===== config.mk =====
export PLATFORM = asap7
export DESIGN_NAME = dg_sar_adc_ctrl
export DESIGN_NICKNAME = d
export VERILOG_FILES = /design/src/rtl/dg_adc_pkg.sv /design/src/rtl/dg_sync2.sv /design/src/rtl/dg_sar_adc_ctrl.sv
export SDC_FILE = /design/constraint.sdc
export NUM_CORES = 1
export LEC_CHECK = 0
export BUFFER_PORTS_ARGS = -buffer_cell BUFx2_ASAP7_75t_R
export CORE_UTILIZATION = 45
export CORNER = WC
export DETAILED_ROUTE_END_ITERATION = 8
export PLACE_DENSITY = 0.68
export SLEW_MARGIN = 20
export SYNTH_ARGS = -nofsm -noshare
export SYNTH_HDL_FRONTEND = slang
export SYNTH_SLANG_ARGS = --single-unit
export TNS_END_PERCENT = 5

===== constraint.sdc =====
# times in ps, capacitances in fF
create_clock -name clk -period 1100 [get_ports clk]
set_clock_uncertainty 20 [all_clocks]
set_input_delay 110 -clock clk [delete_from_list [all_inputs] [get_ports clk]]
set_output_delay 110 -clock clk [all_outputs]
set_load 2 [all_outputs]

===== src/rtl/dg_adc_pkg.sv =====
// -----------------------------------------------------------------------------
// dg_adc_pkg
// Shared definitions for the SAR ADC controller.
//   - adc_state_e       : controller FSM states (IDLE, SAMPLE, TRIAL, DONE)
//   - DG_ADC_WIDTH_DEF  : default conversion resolution in bits
//   - DG_ADC_SETTLE_DEF : default cycles per sample phase / bit trial
// -----------------------------------------------------------------------------
package dg_adc_pkg;

  localparam int DG_ADC_WIDTH_DEF  = 8;
  localparam int DG_ADC_SETTLE_DEF = 2;

  typedef enum logic [1:0] {
    ST_IDLE   = 2'd0,
    ST_SAMPLE = 2'd1,
    ST_TRIAL  = 2'd2,
    ST_DONE   = 2'd3
  } adc_state_e;

endpackage


===== src/rtl/dg_sync2.sv =====
// -----------------------------------------------------------------------------
// dg_sync2
// Two-flop synchronizer for the asynchronous comparator output.
// Only compiled when DG_ADC_COMP_SYNC_EN is defined; the default build of the
// controller samples the comparator directly and has no use for it.
// Ports:
//   clk   - sampling clock
//   rst_n - asynchronous active-low reset, clears both stages
//   d     - asynchronous input
//   q     - synchronized output (two clock cycles of latency)
// -----------------------------------------------------------------------------
`ifdef DG_ADC_COMP_SYNC_EN
module dg_sync2 (
  input  logic clk,
  input  logic rst_n,
  input  logic d,
  output logic q
);

  logic meta_r;
  logic sync_r;

  // Two back-to-back flops give the first stage a full cycle to resolve.
  always_ff @(posedge clk or negedge rst_n) begin
    if (!rst_n) begin
      meta_r <= 1'b0;
      sync_r <= 1'b0;
    end else begin
      meta_r <= d;
      sync_r <= meta_r;
    end
  end

  assign q = sync_r;

endmodule
`endif


===== src/rtl/dg_sar_adc_ctrl.sv =====
// -----------------------------------------------------------------------------
// dg_sar_adc_ctrl
// Successive-approximation ADC controller. Tracks the input for SETTLE cycles,
// then tests one bit per phase from MSB to LSB against the comparator, and
// presents the final code with a valid/ready handshake.
// Optional build macro: DG_ADC_COMP_SYNC_EN -- routes comp through dg_sync2
// and stretches each bit-trial phase to SETTLE+2 cycles to absorb its latency.
// Ports:
//   clk      - clock, all state changes on the rising edge
//   rst_n    - asynchronous active-low reset
//   start    - conversion request (taken in IDLE, or in DONE on handshake)
//   comp     - comparator, 1 = analog input >= DAC output
//   dac_code - trial code to the DAC
//   sample   - track/hold control, high = track
//   busy     - high during SAMPLE and TRIAL
//   result   - converted code, stable while valid is high
//   valid    - result available
//   ready    - consumer accepts result
// All outputs are registered.
// -----------------------------------------------------------------------------
module dg_sar_adc_ctrl
  import dg_adc_pkg::*;
#(
  parameter int WIDTH  = DG_ADC_WIDTH_DEF,
  parameter int SETTLE = DG_ADC_SETTLE_DEF
) (
  input  logic             clk,
  input  logic             rst_n,
  input  logic             start,
  input  logic             comp,
  output logic [WIDTH-1:0] dac_code,
  output logic             sample,
  output logic             busy,
  output logic [WIDTH-1:0] result,
  output logic             valid,
  input  logic             ready
);

`ifdef DG_ADC_COMP_SYNC_EN
  localparam int TRIAL_LEN = SETTLE + 2;
`else
  localparam int TRIAL_LEN = SETTLE;
`endif
  // Counter only ever reaches TRIAL_LEN-1, so it never wraps.
  localparam int CNT_W = $clog2(TRIAL_LEN + 1);
  localparam int BIT_W = $clog2(WIDTH);

  localparam logic [CNT_W-1:0] SAMPLE_LAST = CNT_W'(SETTLE - 1);
  localparam logic [CNT_W-1:0] TRIAL_LAST  = CNT_W'(TRIAL_LEN - 1);
  localparam logic [BIT_W-1:0] MSB_IDX     = BIT_W'(WIDTH - 1);
  localparam logic [WIDTH-1:0] MSB_CODE    = {1'b1, {(WIDTH-1){1'b0}}};
  localparam logic [WIDTH-1:0] ONE_CODE    = {{(WIDTH-1){1'b0}}, 1'b1};
  localparam logic [WIDTH-1:0] ZERO_CODE   = {WIDTH{1'b0}};

  logic comp_s;

`ifdef DG_ADC_COMP_SYNC_EN
  dg_sync2 u_comp_sync (
    .clk   (clk),
    .rst_n (rst_n),
    .d     (comp),
    .q     (comp_s)
  );
`else
  assign comp_s = comp;
`endif

  adc_state_e       state_r,  state_nxt_s;
  logic [CNT_W-1:0] cnt_r,    cnt_nxt_s;
  logic [BIT_W-1:0] bit_r,    bit_nxt_s;
  logic             fin_r,    fin_nxt_s;
  logic [WIDTH-1:0] dac_r,    dac_nxt_s;
  logic             sample_r, sample_nxt_s;
  logic             busy_r,   busy_nxt_s;
  logic             valid_r,  valid_nxt_s;
  logic [WIDTH-1:0] result_r, result_nxt_s;
  logic [WIDTH-1:0] bit_mask_s;
  logic [WIDTH-1:0] kept_s;

  // Decision for the bit under test: keep it on comp=1, clear it on comp=0.
  always_comb begin
    bit_mask_s = ONE_CODE << bit_r;
    if (comp_s) begin
      kept_s = dac_r;
    end else begin
      kept_s = dac_r & ~bit_mask_s;
    end
  end

  // Next-state and next-output logic.
  always_comb begin
    state_nxt_s  = state_r;
    cnt_nxt_s    = cnt_r;
    bit_nxt_s    = bit_r;
    fin_nxt_s    = fin_r;
    dac_nxt_s    = dac_r;
    sample_nxt_s = 1'b0;
    busy_nxt_s   = busy_r;
    valid_nxt_s  = valid_r;
    result_nxt_s = result_r;

    case (state_r)
      ST_IDLE: begin
        dac_nxt_s = ZERO_CODE;
        if (start) begin
          state_nxt_s  = ST_SAMPLE;
          cnt_nxt_s    = {CNT_W{1'b0}};
          sample_nxt_s = 1'b1;
          busy_nxt_s   = 1'b1;
        end else begin
          busy_nxt_s   = 1'b0;
        end
      end

      ST_SAMPLE: begin
        if (cnt_r == SAMPLE_LAST) begin
          state_nxt_s = ST_TRIAL;
          cnt_nxt_s   = {CNT_W{1'b0}};
          bit_nxt_s   = MSB_IDX;
          fin_nxt_s   = 1'b0;
          dac_nxt_s   = MSB_CODE;
        end else begin
          cnt_nxt_s    = cnt_r + CNT_W'(1);
          sample_nxt_s = 1'b1;
        end
      end

      ST_TRIAL: begin
        // fin_r marks the cycle after the LSB decision; the final code is
        // already on dac_r and is published here.
        if (fin_r) begin
          state_nxt_s  = ST_DONE;
          fin_nxt_s    = 1'b0;
          busy_nxt_s   = 1'b0;
          valid_nxt_s  = 1'b1;
          result_nxt_s = dac_r;
        end else if (cnt_r == TRIAL_LAST) begin
          cnt_nxt_s = {CNT_W{1'b0}};
          // Shifting the mask right sets the next lower trial bit; at the
          // LSB it shifts out to zero and the kept code is final.
          dac_nxt_s = kept_s | (bit_mask_s >> 1);
          if (bit_r == {BIT_W{1'b0}}) begin
            fin_nxt_s = 1'b1;
          end else begin
            bit_nxt_s = bit_r - BIT_W'(1);
          end
        end else begin
          cnt_nxt_s = cnt_r + CNT_W'(1);
        end
      end

      ST_DONE: begin
        if (valid_r && ready) begin
          valid_nxt_s = 1'b0;
          dac_nxt_s   = ZERO_CODE;
          cnt_nxt_s   = {CNT_W{1'b0}};
          if (start) begin
            state_nxt_s  = ST_SAMPLE;
            sample_nxt_s = 1'b1;
            busy_nxt_s   = 1'b1;
          end else begin
            state_nxt_s  = ST_IDLE;
          end
        end else begin
          state_nxt_s = ST_DONE;
        end
      end

      default: begin
        state_nxt_s  = ST_IDLE;
        cnt_nxt_s    = {CNT_W{1'b0}};
        bit_nxt_s    = {BIT_W{1'b0}};
        fin_nxt_s    = 1'b0;
        dac_nxt_s    = ZERO_CODE;
        busy_nxt_s   = 1'b0;
        valid_nxt_s  = 1'b0;
        result_nxt_s = ZERO_CODE;
      end
    endcase
  end

  // State, counters and registered outputs.
  always_ff @(posedge clk or negedge rst_n) begin
    if (!rst_n) begin
      state_r  <= ST_IDLE;
      cnt_r    <= {CNT_W{1'b0}};
      bit_r    <= {BIT_W{1'b0}};
      fin_r    <= 1'b0;
      dac_r    <= ZERO_CODE;
      sample_r <= 1'b0;
      busy_r   <= 1'b0;
      valid_r  <= 1'b0;
      result_r <= ZERO_CODE;
    end else begin
      state_r  <= state_nxt_s;
      cnt_r    <= cnt_nxt_s;
      bit_r    <= bit_nxt_s;
      fin_r    <= fin_nxt_s;
      dac_r    <= dac_nxt_s;
      sample_r <= sample_nxt_s;
      busy_r   <= busy_nxt_s;
      valid_r  <= valid_nxt_s;
      result_r <= result_nxt_s;
    end
  end

  assign dac_code = dac_r;
  assign sample   = sample_r;
  assign busy     = busy_r;
  assign valid    = valid_r;
  assign result   = result_r;

endmodule


Word-level counts from Yosys, hierarchy flattened
Index checks and enable logic that the tools add are counted.

word-level totals
  flip-flop bits (word level) = 27
  bits of input ports = 5
  output and inout bits = 19
  logic and storage cells = 79

cells by class
  add/sub/neg operators = 2
  equality and inequality tests = 12
  shift operators = 1
  muxes and demuxes = 38
  bitwise gates (word level) = 3
  reductions and logical operators = 14

operators by type and width
  operator                                             count
  2-to-1 mux 8 bit                                     5
  case mux 8 bit (4 select lines)                      1
  2-to-1 mux 2 bit                                     8
  != test 2 bit, second input constant                 8
  case mux 2 bit (4 select lines)                      2
  2-to-1 mux 1 bit                                     13
  2-to-1 mux 3 bit                                     4
  AND reduction 3 bit                                  3
  bitwise AND 8 bit                                    1
  NOT 8 bit                                            1
  bitwise OR 8 x 7 -> 8 bit                            1
  AND reduction 4 bit                                  2
  << shifter 1 x 3 -> 8 bit, first input constant      1
  case mux 1 bit (3 select lines)                      2
  case mux 3 bit (2 select lines)                      1
  AND reduction 5 bit                                  1
  equality test 2 x 1 -> 1 bit, second input constant  2
  equality test 2 bit, second input constant           2
  case mux 1 bit (2 select lines)                      2
  AND reduction 2 bit                                  2
  nonzero test 2 bit                                   2
  zero test 3 bit                                      1
  nonzero test 3 bit                                   1
  subtractor 3 x 1 -> 3 bit, second input constant     1
  3 further kinds                                      3

Depth between registers and ports, before layout
Gate-level depths: netlist of run 1.

  depth in word-level cells = 8
  mapped depth = 7

Worst setup path after synthesis of run 1
Ideal clock, no wire load.

  path kind = register to register
  start = register state_r[0]
  end = register dac_r[1] (netlist: dac_code[1])
  library setup time = 38.9 ps
  arrival = 313.1 ps
  path slack = 728.0 ps
  cell stages (with the launch flop) = 6
  clock period less this slack = 372.0 ps
  cell sequence = DFFASRHQNx1 -> BUFx3 -> AOI21x1 -> OA21x2 -> OR4x1 -> AOI22x1

on the way
  word-level cells in the longest chain between the ends = 3
  elaborated cells between the ends (all ways) = 10
  classes of those cells = eq/ne: 7; mux: 1; reduce/logical: 2

RTL lines
  what                                                                 line                    text
  start, declared                                                      dg_sar_adc_ctrl.sv:68   adc_state_e state_r, state_nxt_s;
  start signal, assigned                                               dg_sar_adc_ctrl.sv:195  state_r <= state_nxt_s;
  equality test 2 bit or equality test 2 x 1 -> 1 bit (tied branches)  dg_sar_adc_ctrl.sv:102  case (state_r)
  != test 2 bit (no line)                                              --
  AND reduction 4 bit (no line)                                        --
  end signal, assigned                                                 dg_sar_adc_ctrl.sv:199  dac_r <= dac_nxt_s;
  end, declared                                                        dg_sar_adc_ctrl.sv:72   logic [WIDTH-1:0] dac_r, dac_nxt_s;

Several ways; a longest one is shown, not always the timed one.
A chain may end at the register's enable or synchronous reset.

Final worst setup path of run 1
  start = register state_r[1]
  end = register result_r[1] (netlist: result[1])

on the way
  word-level cells in the longest chain between the ends = 2

RTL lines
  what                           line                    text
  equality test 2 bit            dg_sar_adc_ctrl.sv:102
  AND reduction 2 bit (no line)  --
  end signal, assigned           dg_sar_adc_ctrl.sv:203  result_r <= result_nxt_s;
  end, declared                  dg_sar_adc_ctrl.sv:76   logic [WIDTH-1:0] result_r, result_nxt_s;

No other way between the ends.

==> impl_metrics.csv, run 1 <==
group,metric,value,unit
timing,timing.final.crit_period,487,ps
placement,post-place-ws,630,ps
worst_setup_path,startpoint,"state_r[1]$_DFFE_PN0P_",
worst_setup_path,cp_num_cells,3,
clock_network,postCtsSetupRepairBufs,0,
placement,gp_congestion,0.496,
floorplan,start_util,46.9,%
clock_network,postCtsHoldBufs,0,
pwr,power.density,4330,nW/um^2
routing,drtIter0Drc,18,
timing,hold_slack,34.0,ps
floorplan,die_area,85.5,sq um
logic_synthesis,synth.avg_cell_area,0.135,sq um
logic_synthesis,yosys_warnings,1,
layout,final_common_cell,"INVx1",
logic_synthesis,synth_compound_area_share,27.4,%
outcome,status,"finished, final reports clean",
worst_setup_path,rr_endpoint,"result[1]$_DFFE_PN0P_",
clock_network,insertion_delay,75,ps
timing,max_freq,2.05,GHz
placement,io_buffers,23,
clock_network,root_buffer,"BUFx2",
layout,n_antenna_cell,0,
worst_setup_path,criticalPathCategory,"flip-flop to flip-flop",
clock_network,post_cts_resized,0,
routing,wl,406,um
logic_synthesis,synthFlopType,"DFFASRHQNx1",
worst_setup_path,slowest_stage,"DFFASRHQNx1",
worst_setup_path,timing.rr.start,"state_r[1]$_DFFE_PN0P_",
clock_network,cts-buffers-inserted,3,
logic_synthesis,syn-cell-area,23.6,sq um
routing,viasPerCell,6.20,
timing,timing.final.crit_share,44.2,%
floorplan,rows,26,
clock_network,htree_levels,1,
logic_synthesis,ys_top_cells_by_area,"DFFASRHQNx1, OA21x2, INVx1, NAND2x1, AO32x1",
global_route,grt_use_total,6.02,%
timing,tns,0,ps
layout,final_cell_mix,"INVx1, DFFASRHQNx1, TIEHIx1, BUFx2, OA21x2",
timing,drv_slew,0,
floorplan,core_area,50.4,sq um
worst_setup_path,cp_top_family,"flip-flops",
floorplan,fp.dieH,9.25,um
timing,rsz0062_at_grt,"false",
worst_setup_path,path_buf_inv,1,
worst_setup_path,slowest_delay,160,ps
logic_synthesis,synthSimpleGateAreaFrac,18.1,%
routing,drt-m2-wl,181,um
layout,fill_cells,291,
timing,setup_slack,613,ps
worst_setup_path,cp.arrival,516,ps
logic_synthesis,synth_top_cell_area_share,43.3,%
hold_path,worstHoldPathType,"input pin to asynchronous set/reset pin",
worst_setup_path,required,1129,ps
routing,firstDrtPassIters,3,
logic_synthesis,yosysTopAreaCell,"DFFASRHQNx1",
routing,num_vias,1661,
logic_synthesis,yosysSeqAreaShare,43.3,%
worst_setup_path,r2r_cells,3,
clock_network,clkSlewWorstSetupHoldPaths,69,ps
floorplan,die_w,9.25,um
logic_synthesis,ys_async_sr_fraction,100,%
layout,syn_to_final_growth,14.8,%
placement,post-dp-hpwl,312,um
placement,dp.cells,264,
layout,fin_cells,268,
worst_setup_path,path_cells,"INVx2, AND3x1, OA21x2",
layout,layout-drive-gt1-share,28.7,%
global_route,grt_pass1_wl,691,um
worst_setup_path,worst_setup_path_endpoint,"result[1]$_DFFE_PN0P_",
global_route,grt_pass1_vias,1524,
routing,postRouteAntennaNets,0,
worst_setup_path,r2r_setup_slack,613,ps
routing,drt-wirelength-per-cell,1.51,um
logic_synthesis,synth_xor_area_share,0.678,%
pwr,irDropWorstVdd,0.847,mV
clock_network,numClockSinks,27,
timing,worst_pin_slew,211,ps
worst_setup_path,crit_fanout,16,
clock_network,clock_path_buffers,2,
pwr,p_leak,255,nW
timing,hold_violations,0,
routing,dr_wl_m4,20,um
worst_setup_path,cp-start-kind,"flip-flop",
layout,nets,222,
job,drv_cap,0,
routing,drc,0,
logic_synthesis,ys_ff_latch,27,
timing,setup_viol,0,
clock_network,cts_tree,"done",
logic_synthesis,yosys.area_share.adder,0,%
floorplan,io_pins,24,
logic_synthesis,synth_comb_area_leader,"compound AO/OA/AOI/OAI gates",
timing,relSlewSlack,34.0,%
routing,wl_m3,192,um
logic_synthesis,synth.distinct_cells,29,
layout,fin_util,53.8,%
logic_synthesis,netlist_instances,175,
global_route,grt-ovfl-total,0,
global_route,grt_max_degree,28,
worst_setup_path,end_kind,"flip-flop",
-- per-layer routing --
| metal | track usage [%] | share of wire [%] |
|---|---|---|
| M7 | 0 | 0 |
| M6 | 0 | 0 |
| M5 | 1.68 | 2.7 |
| M4 | 1.32 | 4.9 |
| M3 | 11.4 | 47 |
| M2 | 15.1 | 45 |
-- flip-flops by register name, summed over array words and instances (netlist names) --
| register | flops |
|---|---|
| sample | 1 |
| state_r | 2 |
| bit_r | 3 |
| busy | 1 |
| dac_code | 8 |
| fin_r | 1 |
| cnt_r | 2 |
| valid | 1 |
| result | 8 |
-- Yosys cell counts (2+ instances only) --
library cell  count
AND2x2            8
AND3x1            7
AO21x1            8
AO221x1           6
AO32x1            8
AOI21x1           5
AOI22x1           3
BUFx2             5
BUFx3             4
BUFx6f            2
DFFASRHQNx1      27
INVx1            29
NAND2x1          14
NOR2x1            3
OA211x2           3
OA21x2           16
OAI21x1           4
OR2x2             4
OR3x1             8
OR4x1             2
-- power breakdown --
group | internal, mW | switching, mW | total [mW]
clock network | 0.00290 | 0.00647 | 0.00937
registers | 0.0312 | 0.0104 | 0.0417
logic | 0.0333 | 0.0331 | 0.0666
-- metrics by stage --
| stage | instance area, sq um | power, mW |
|---|---|---|
| finish | 27.1 | 0.118 |
| floorplan | 24.8 | 0.100 |
| global route | 27.1 | 0.123 |
| global placement | 26.9 | 0.109 |
| detailed placement | 26.9 | 0.109 |
| CTS | 27.1 | 0.118 |
-- layout make-up --
cell class	count	area (sq um)	share of cell area, %
timing repair buffer	23	1.68	6.18
sequential	27	10.2	37.7
inverter	30	1.33	4.89
multi-input combinational	105	10.9	40.2
tie	27	1.18	4.35
tap	52	1.52	5.59
clock buffer	4	0.292	1.07
-- logic make-up (layout without fill, tap and decap cells) --
| group | after synthesis | count (layout) |
|---|---|---|
| simple gates | 48 | 48 |
| other cells | 1 | 27 |
| compound gates | 56 | 56 |
| flops | 27 | 27 |
| buf+inv | 42 | 57 |
| xor+xnor | 1 | 1 |
-- worst register-to-register path, stage delays in order, from the launching register on --
cell and delay, ps:
DFFASRHQNx1 160, INVx2 74, AND3x1 137, OA21x2 71
-- how the worst min path moves through the flow --
stage	from	to	slack, ps	cells after the start
global placement	dac_code[3]$_DFFE_PN0P_	dac_code[3]$_DFFE_PN0P_	82	1
global route	rst_n	result[5]$_DFFE_PN0P_	36	1
floorplan	rst_n	bit_r[0]$_DFFE_PN0P_	62	0
detailed placement	dac_code[3]$_DFFE_PN0P_	dac_code[3]$_DFFE_PN0P_	82	1
CTS	rst_n	result[2]$_DFFE_PN0P_	36	1
finish	rst_n	result[2]$_DFFE_PN0P_	34	1
No activity file was read; power rests on OpenSTA's default activity.
==> inputs of run 2 (changes only) <==
==> constraint.sdc (replaced) <==
# times in ps, capacitances in fF
create_clock -name clk -period 460 [get_ports clk]
set_clock_uncertainty 20 [all_clocks]
set_input_delay 46 -clock clk [delete_from_list [all_inputs] [get_ports clk]]
set_output_delay 46 -clock clk [all_outputs]
set_load 2 [all_outputs]
==> impl_metrics.csv, run 2 (synthesis results as in run 1) <==
group,metric,value,unit
pwr,pwr-share-seq,34.2,%
pwr,p_int,0.162,mW
worst_setup_path,slowest_stage,"DFFASRHQNx1",
layout,n_antenna_cell,0,
timing,drv_slew,0,
worst_setup_path,cp_top_family,"flip-flops",
routing,num_vias,1732,
worst_setup_path,r2r_cells,4,
worst_setup_path,end_kind,"flip-flop",
global_route,grtUsagem3,11.9,%
worst_setup_path,cp.arrival,453,ps
clock_network,post_cts_resized,0,
timing,relSlewSlack,41.1,%
clock_network,clkSlewWorstSetupHoldPaths,70,ps
floorplan,core_area,50.4,sq um
timing,tns,0,ps
routing,wl,430,um
layout,nets,229,
timing,hold_slack,4.66,ps
floorplan,die_w,9.25,um
clock_network,postCtsSetupRepairBufs,0,
job,drv_cap,0,
pwr,irDropWorstVdd,2.20,mV
timing,rsz0062_at_grt,"false",
layout,fin_util,54.9,%
layout,final_cell_mix,"BUFx2, INVx1, DFFASRHQNx1, TIEHIx1, OA21x2",
timing,max_freq,2.37,GHz
routing,viasPerCell,6.30,
routing,postRouteAntennaNets,0,
floorplan,die_area,85.5,sq um
worst_setup_path,path_cells,"INVx2, AND3x1, BUFx3, OA21x2",
layout,layout-drive-gt1-share,30.9,%
global_route,grt.m4_usage,1.37,%
global_route,grt_pass1_wl,726,um
layout,fill_cells,297,
worst_setup_path,criticalPathCategory,"flip-flop to flip-flop",
floorplan,fp.dieH,9.25,um
worst_setup_path,required,491,ps
clock_network,cts_tree,"done",
floorplan,rows,26,
clock_network,insertion_delay,75,ps
global_route,grt-busiest-layer,"M2",
worst_setup_path,path_buf_inv,2,
global_route,grt_max_degree,28,
hold_path,worstHoldPathType,"input pin to flip-flop",
global_route,grt-ovfl-total,0,
pwr,p_switching,0.122,mW
clock_network,clock_path_buffers,2,
placement,io_buffers,23,
layout,final_common_cell,"BUFx2",
timing,timing.final.crit_period,422,ps
pwr,p_leak,264,nW
layout,syn_to_final_growth,17.0,%
worst_setup_path,cp_num_cells,4,
pwr,swShare,42.9,%
worst_setup_path,crit_fanout,16,
clock_network,cts-buffers-inserted,3,
floorplan,start_util,46.9,%
clock_network,postCtsHoldBufs,4,
placement,post-dp-hpwl,318,um
worst_setup_path,cp-start-kind,"flip-flop",
pwr,power.density,10300,nW/um^2
timing,timing.final.crit_share,91.7,%
outcome,status,"finished, final reports clean",
timing,worst_pin_slew,189,ps
timing,setup_slack,38.1,ps
global_route,grt_use_m2,16.2,%
clock_network,htree_levels,1,
pwr,power_frac_comb,57.8,%
global_route,grt_use_total,6.37,%
clock_network,root_buffer,"BUFx2",
routing,drt-wirelength-per-cell,1.56,um
global_route,grt_pass1_vias,1605,
floorplan,io_pins,24,
placement,post-place-ws,52.6,ps
placement,gp_congestion,0.496,
routing,firstDrtPassIters,4,
hold_path,min_path_cells,4,
timing,setup_viol,0,
routing,drtIter0Drc,32,
pwr,pwr-share-clk,8.0,%
routing,drc,0,
timing,hold_violations,0,
worst_setup_path,slowest_delay,152,ps
clock_network,numClockSinks,27,
-- run 2: cell types whose count changed in the layout (fill, tap and decap cells not counted) --
cell	delta
BUFx2	+6
BUFx3	+1
-- run 2: worst reg2reg max path, delay by kind of cell (launching register included) --
kind                   cells  stage delay [ps]
AOI/OAI and AO/OA          1               50
buffers and inverters      2              124
DFF                        1              152
and+or+nand+nor            1               53
-- run 2: final cells by class --
class / instances / area (sq um) / share of cell area [%]
inverters: 30 / 1.33 / 4.79
tie cells: 27 / 1.18 / 4.27
clock buffers: 4 / 0.292 / 1.05
flip-flops and latches: 27 / 10.2 / 37.0
multi-input cells: 105 / 10.9 / 39.5
repair buffers: 30 / 2.20 / 7.96
well taps: 52 / 1.52 / 5.48
-- run 2: path summary, 6_finish.rpt --
check / from / end / slack [ps]
worst max-delay path: state_r[1]$_DFFE_PN0P_ / result[3]$_DFFE_PN0P_ / 38
worst min-delay path: ready / valid$_DFFE_PN0P_ / 5
worst max register to register: state_r[1]$_DFFE_PN0P_ / result[3]$_DFFE_PN0P_ / 38
worst min register to register: dac_code[2]$_DFFE_PN0P_ / result[2]$_DFFE_PN0P_ / 74
max in group asynchronous: rst_n / busy$_DFFE_PN0P_ / 354
min in group asynchronous: rst_n / result[1]$_DFFE_PN0P_ / 13
-- run 2: metal layers --
metal / share of wire [%] / routed length (um) / vias to the layer above
M7: 0 / 0 / -
M6: 0 / 0 / 0
M5: 2.1 / 9 / 0
M4: 6.3 / 27 / 12
M3: 49 / 211 / 93
M2: 42 / 181 / 958
M1: - / - / 669
-- run 2: power groups by stage --
stage	Sequential [mW]	Clock [mW]	Combinational, mW
after CTS	0.0974	0.0233	0.165
after floorplan	0.0874	0	0.152
after global routing	0.0994	0.0245	0.174
after global placement	0.0988	0	0.164
final	0.0974	0.0228	0.165
after detailed placement	0.0991	0	0.164
-- run 2: stage by stage --
| step | instances | power [mW] | instance area [sq um] |
|---|---|---|---|
| after global routing | 275 | 0.298 | 27.7 |
| after global placement | 267 | 0.263 | 27.1 |
| final | 275 | 0.285 | 27.7 |
| after floorplan | 201 | 0.239 | 24.8 |
| after detailed placement | 267 | 0.263 | 27.1 |
| after CTS | 275 | 0.286 | 27.7 |
==> inputs of run 3 (changes only) <==
--- a/config.mk
+++ b/config.mk
@@ -6,10 +6,10 @@
 export NUM_CORES = 1
 export LEC_CHECK = 0
 export BUFFER_PORTS_ARGS = -buffer_cell BUFx2_ASAP7_75t_R
-export CORE_UTILIZATION = 45
+export CORE_UTILIZATION = 38
 export CORNER = WC
 export DETAILED_ROUTE_END_ITERATION = 8
-export PLACE_DENSITY = 0.68
+export PLACE_DENSITY = 0.6
 export SLEW_MARGIN = 20
 export SYNTH_ARGS = -nofsm -noshare
 export SYNTH_HDL_FRONTEND = slang
==> impl_metrics.csv, run 3 (synthesis results as in run 1) <==
group,metric,value,unit
timing,hold_slack,5.67,ps
placement,io_buffers,23,
layout,n_antenna_cell,0,
timing,tns,0,ps
floorplan,io_pins,24,
global_route,grt_use_total,5.57,%
clock_network,postCtsSetupRepairBufs,0,
timing,timing.final.crit_share,89.1,%
worst_setup_path,cp-start-kind,"flip-flop",
worst_setup_path,criticalPathCategory,"flip-flop to flip-flop",
clock_network,root_buffer,"BUFx2",
worst_setup_path,required,493,ps
placement,dp.cells,271,
layout,syn_to_final_growth,17.5,%
layout,fin_cells,279,
routing,firstDrtPassIters,4,
global_route,grt-ovfl-total,0,
floorplan,start_util,40.0,%
timing,setup_viol,0,
timing,rsz0062_at_grt,"false",
hold_path,min_path_cells,4,
job,drv_cap,0,
global_route,grt_max_degree,28,
routing,drc,0,
timing,timing.final.crit_period,410,ps
worst_setup_path,end_kind,"flip-flop",
routing,viasPerCell,6.26,
clock_network,numClockSinks,27,
layout,final_common_cell,"BUFx2",
floorplan,die_w,9.89,um
worst_setup_path,rr_endpoint,"result[0]$_DFFE_PN0P_",
layout,layout-drive-gt1-share,30.9,%
routing,dr_wl_m4,34,um
clock_network,cts_tree,"done",
routing,drtIter0Drc,66,
layout,final_cell_mix,"BUFx2, INVx1, DFFASRHQNx1, TIEHIx1, OA21x2",
routing,wl_m3,203,um
pwr,power.density,10300,nW/um^2
worst_setup_path,cp.arrival,443,ps
hold_path,min_to,"valid$_DFFE_PN0P_",
hold_path,min_from,"ready",
clock_network,clkSlewWorstSetupHoldPaths,70,ps
floorplan,die_area,97.8,sq um
hold_path,worstHoldPathType,"input pin to flip-flop",
outcome,status,"finished, final reports clean",
pwr,irDropWorstVdd,1.89,mV
timing,max_freq,2.44,GHz
global_route,grt_pass1_vias,1527,
timing,worst_pin_slew,178,ps
layout,fin_util,46.9,%
timing,drv_slew,0,
routing,postRouteAntennaNets,0,
routing,drt-m2-wl,188,um
floorplan,fp.dieH,9.89,um
placement,post-dp-hpwl,330,um
worst_setup_path,r2r_setup_slack,50,ps
routing,drt-wirelength-per-cell,1.57,um
worst_setup_path,r2r_cells,4,
placement,gp_congestion,0.524,
pwr,p_leak,264,nW
timing,relSlewSlack,44.4,%
global_route,grt_pass1_wl,712,um
clock_network,cts-buffers-inserted,3,
routing,wl,438,um
clock_network,htree_levels,1,
clock_network,post_cts_resized,0,
layout,nets,229,
worst_setup_path,timing.rr.start,"state_r[1]$_DFFE_PN0P_",
floorplan,core_area,59.2,sq um
clock_network,insertion_delay,77,ps
timing,hold_violations,0,
worst_setup_path,crit_fanout,16,
routing,num_vias,1746,
layout,fill_cells,327,
clock_network,clock_path_buffers,2,
floorplan,rows,28,
## run 3: cell counts in the layout (fill, tap and decap cells not counted)
No cell type changed its count.
## run 3: where the power goes
part	switching [mW]	internal (mW)
registers	0.0216	0.0746
clock network	0.0161	0.00694
logic	0.0846	0.0808
total	0.122	0.162
## run 3: metrics by stage
step | area [sq um] | power, mW | worst slack (ps)
4_1_cts | 27.8 | 0.286 | 51.9
5_1_grt | 27.8 | 0.297 | 32.8
3_3_place_gp | 27.2 | 0.264 | 64.8
3_5_place_dp | 27.2 | 0.263 | 61.7
2_1_floorplan | 24.8 | 0.239 | 88.0
6_report | 27.8 | 0.285 | 49.9
## run 3: per-layer routing
metal | vias to the layer above | share of wire (%) | global-route usage, %
M1 | 669 | - | -
M2 | 972 | 43 | 13.8
M3 | 90 | 46 | 10.1
M4 | 15 | 7.8 | 1.53
M5 | 0 | 2.5 | 1.85
M6 | 0 | 0 | 0
M7 | - | 0 | 0
## run 3: worst max path at each step
stage / startpoint / end / slack (ps)
after floorplan: state_r[0]$_DFFE_PN0P_ / dac_code[1]$_DFFE_PN0P_ / 88
after global placement: state_r[1]$_DFFE_PN0P_ / result[0]$_DFFE_PN0P_ / 65
after detailed placement: state_r[1]$_DFFE_PN0P_ / result[1]$_DFFE_PN0P_ / 62
after CTS: state_r[1]$_DFFE_PN0P_ / result[0]$_DFFE_PN0P_ / 52
after global routing: state_r[1]$_DFFE_PN0P_ / result[0]$_DFFE_PN0P_ / 33
final: state_r[1]$_DFFE_PN0P_ / result[0]$_DFFE_PN0P_ / 50
## run 3: repair_timing
action / CTS / global route
setup endpoints to repair: 0 / 0
hold buffers: 4 / 0
hold endpoints to repair: 30 / 0
## run 3: worst max-delay path, stage by stage, from the launching register on
cell         delay, ps
DFFASRHQNx1        147
INVx2               66
AND3x1              51
BUFx3               52
OA21x2              46
## run 3: area by class of cell
type | count | area (sq um) | share of cell area [%]
Timing Repair Buffer | 30 | 2.20 | 7.92
Tap cell | 56 | 1.63 | 5.88
Multi-Input combinational cell | 105 | 10.9 | 39.3
Tie cell | 27 | 1.18 | 4.25
Clock buffer | 4 | 0.292 | 1.05
Sequential cell | 27 | 10.2 | 36.8
Inverter | 30 | 1.33 | 4.77
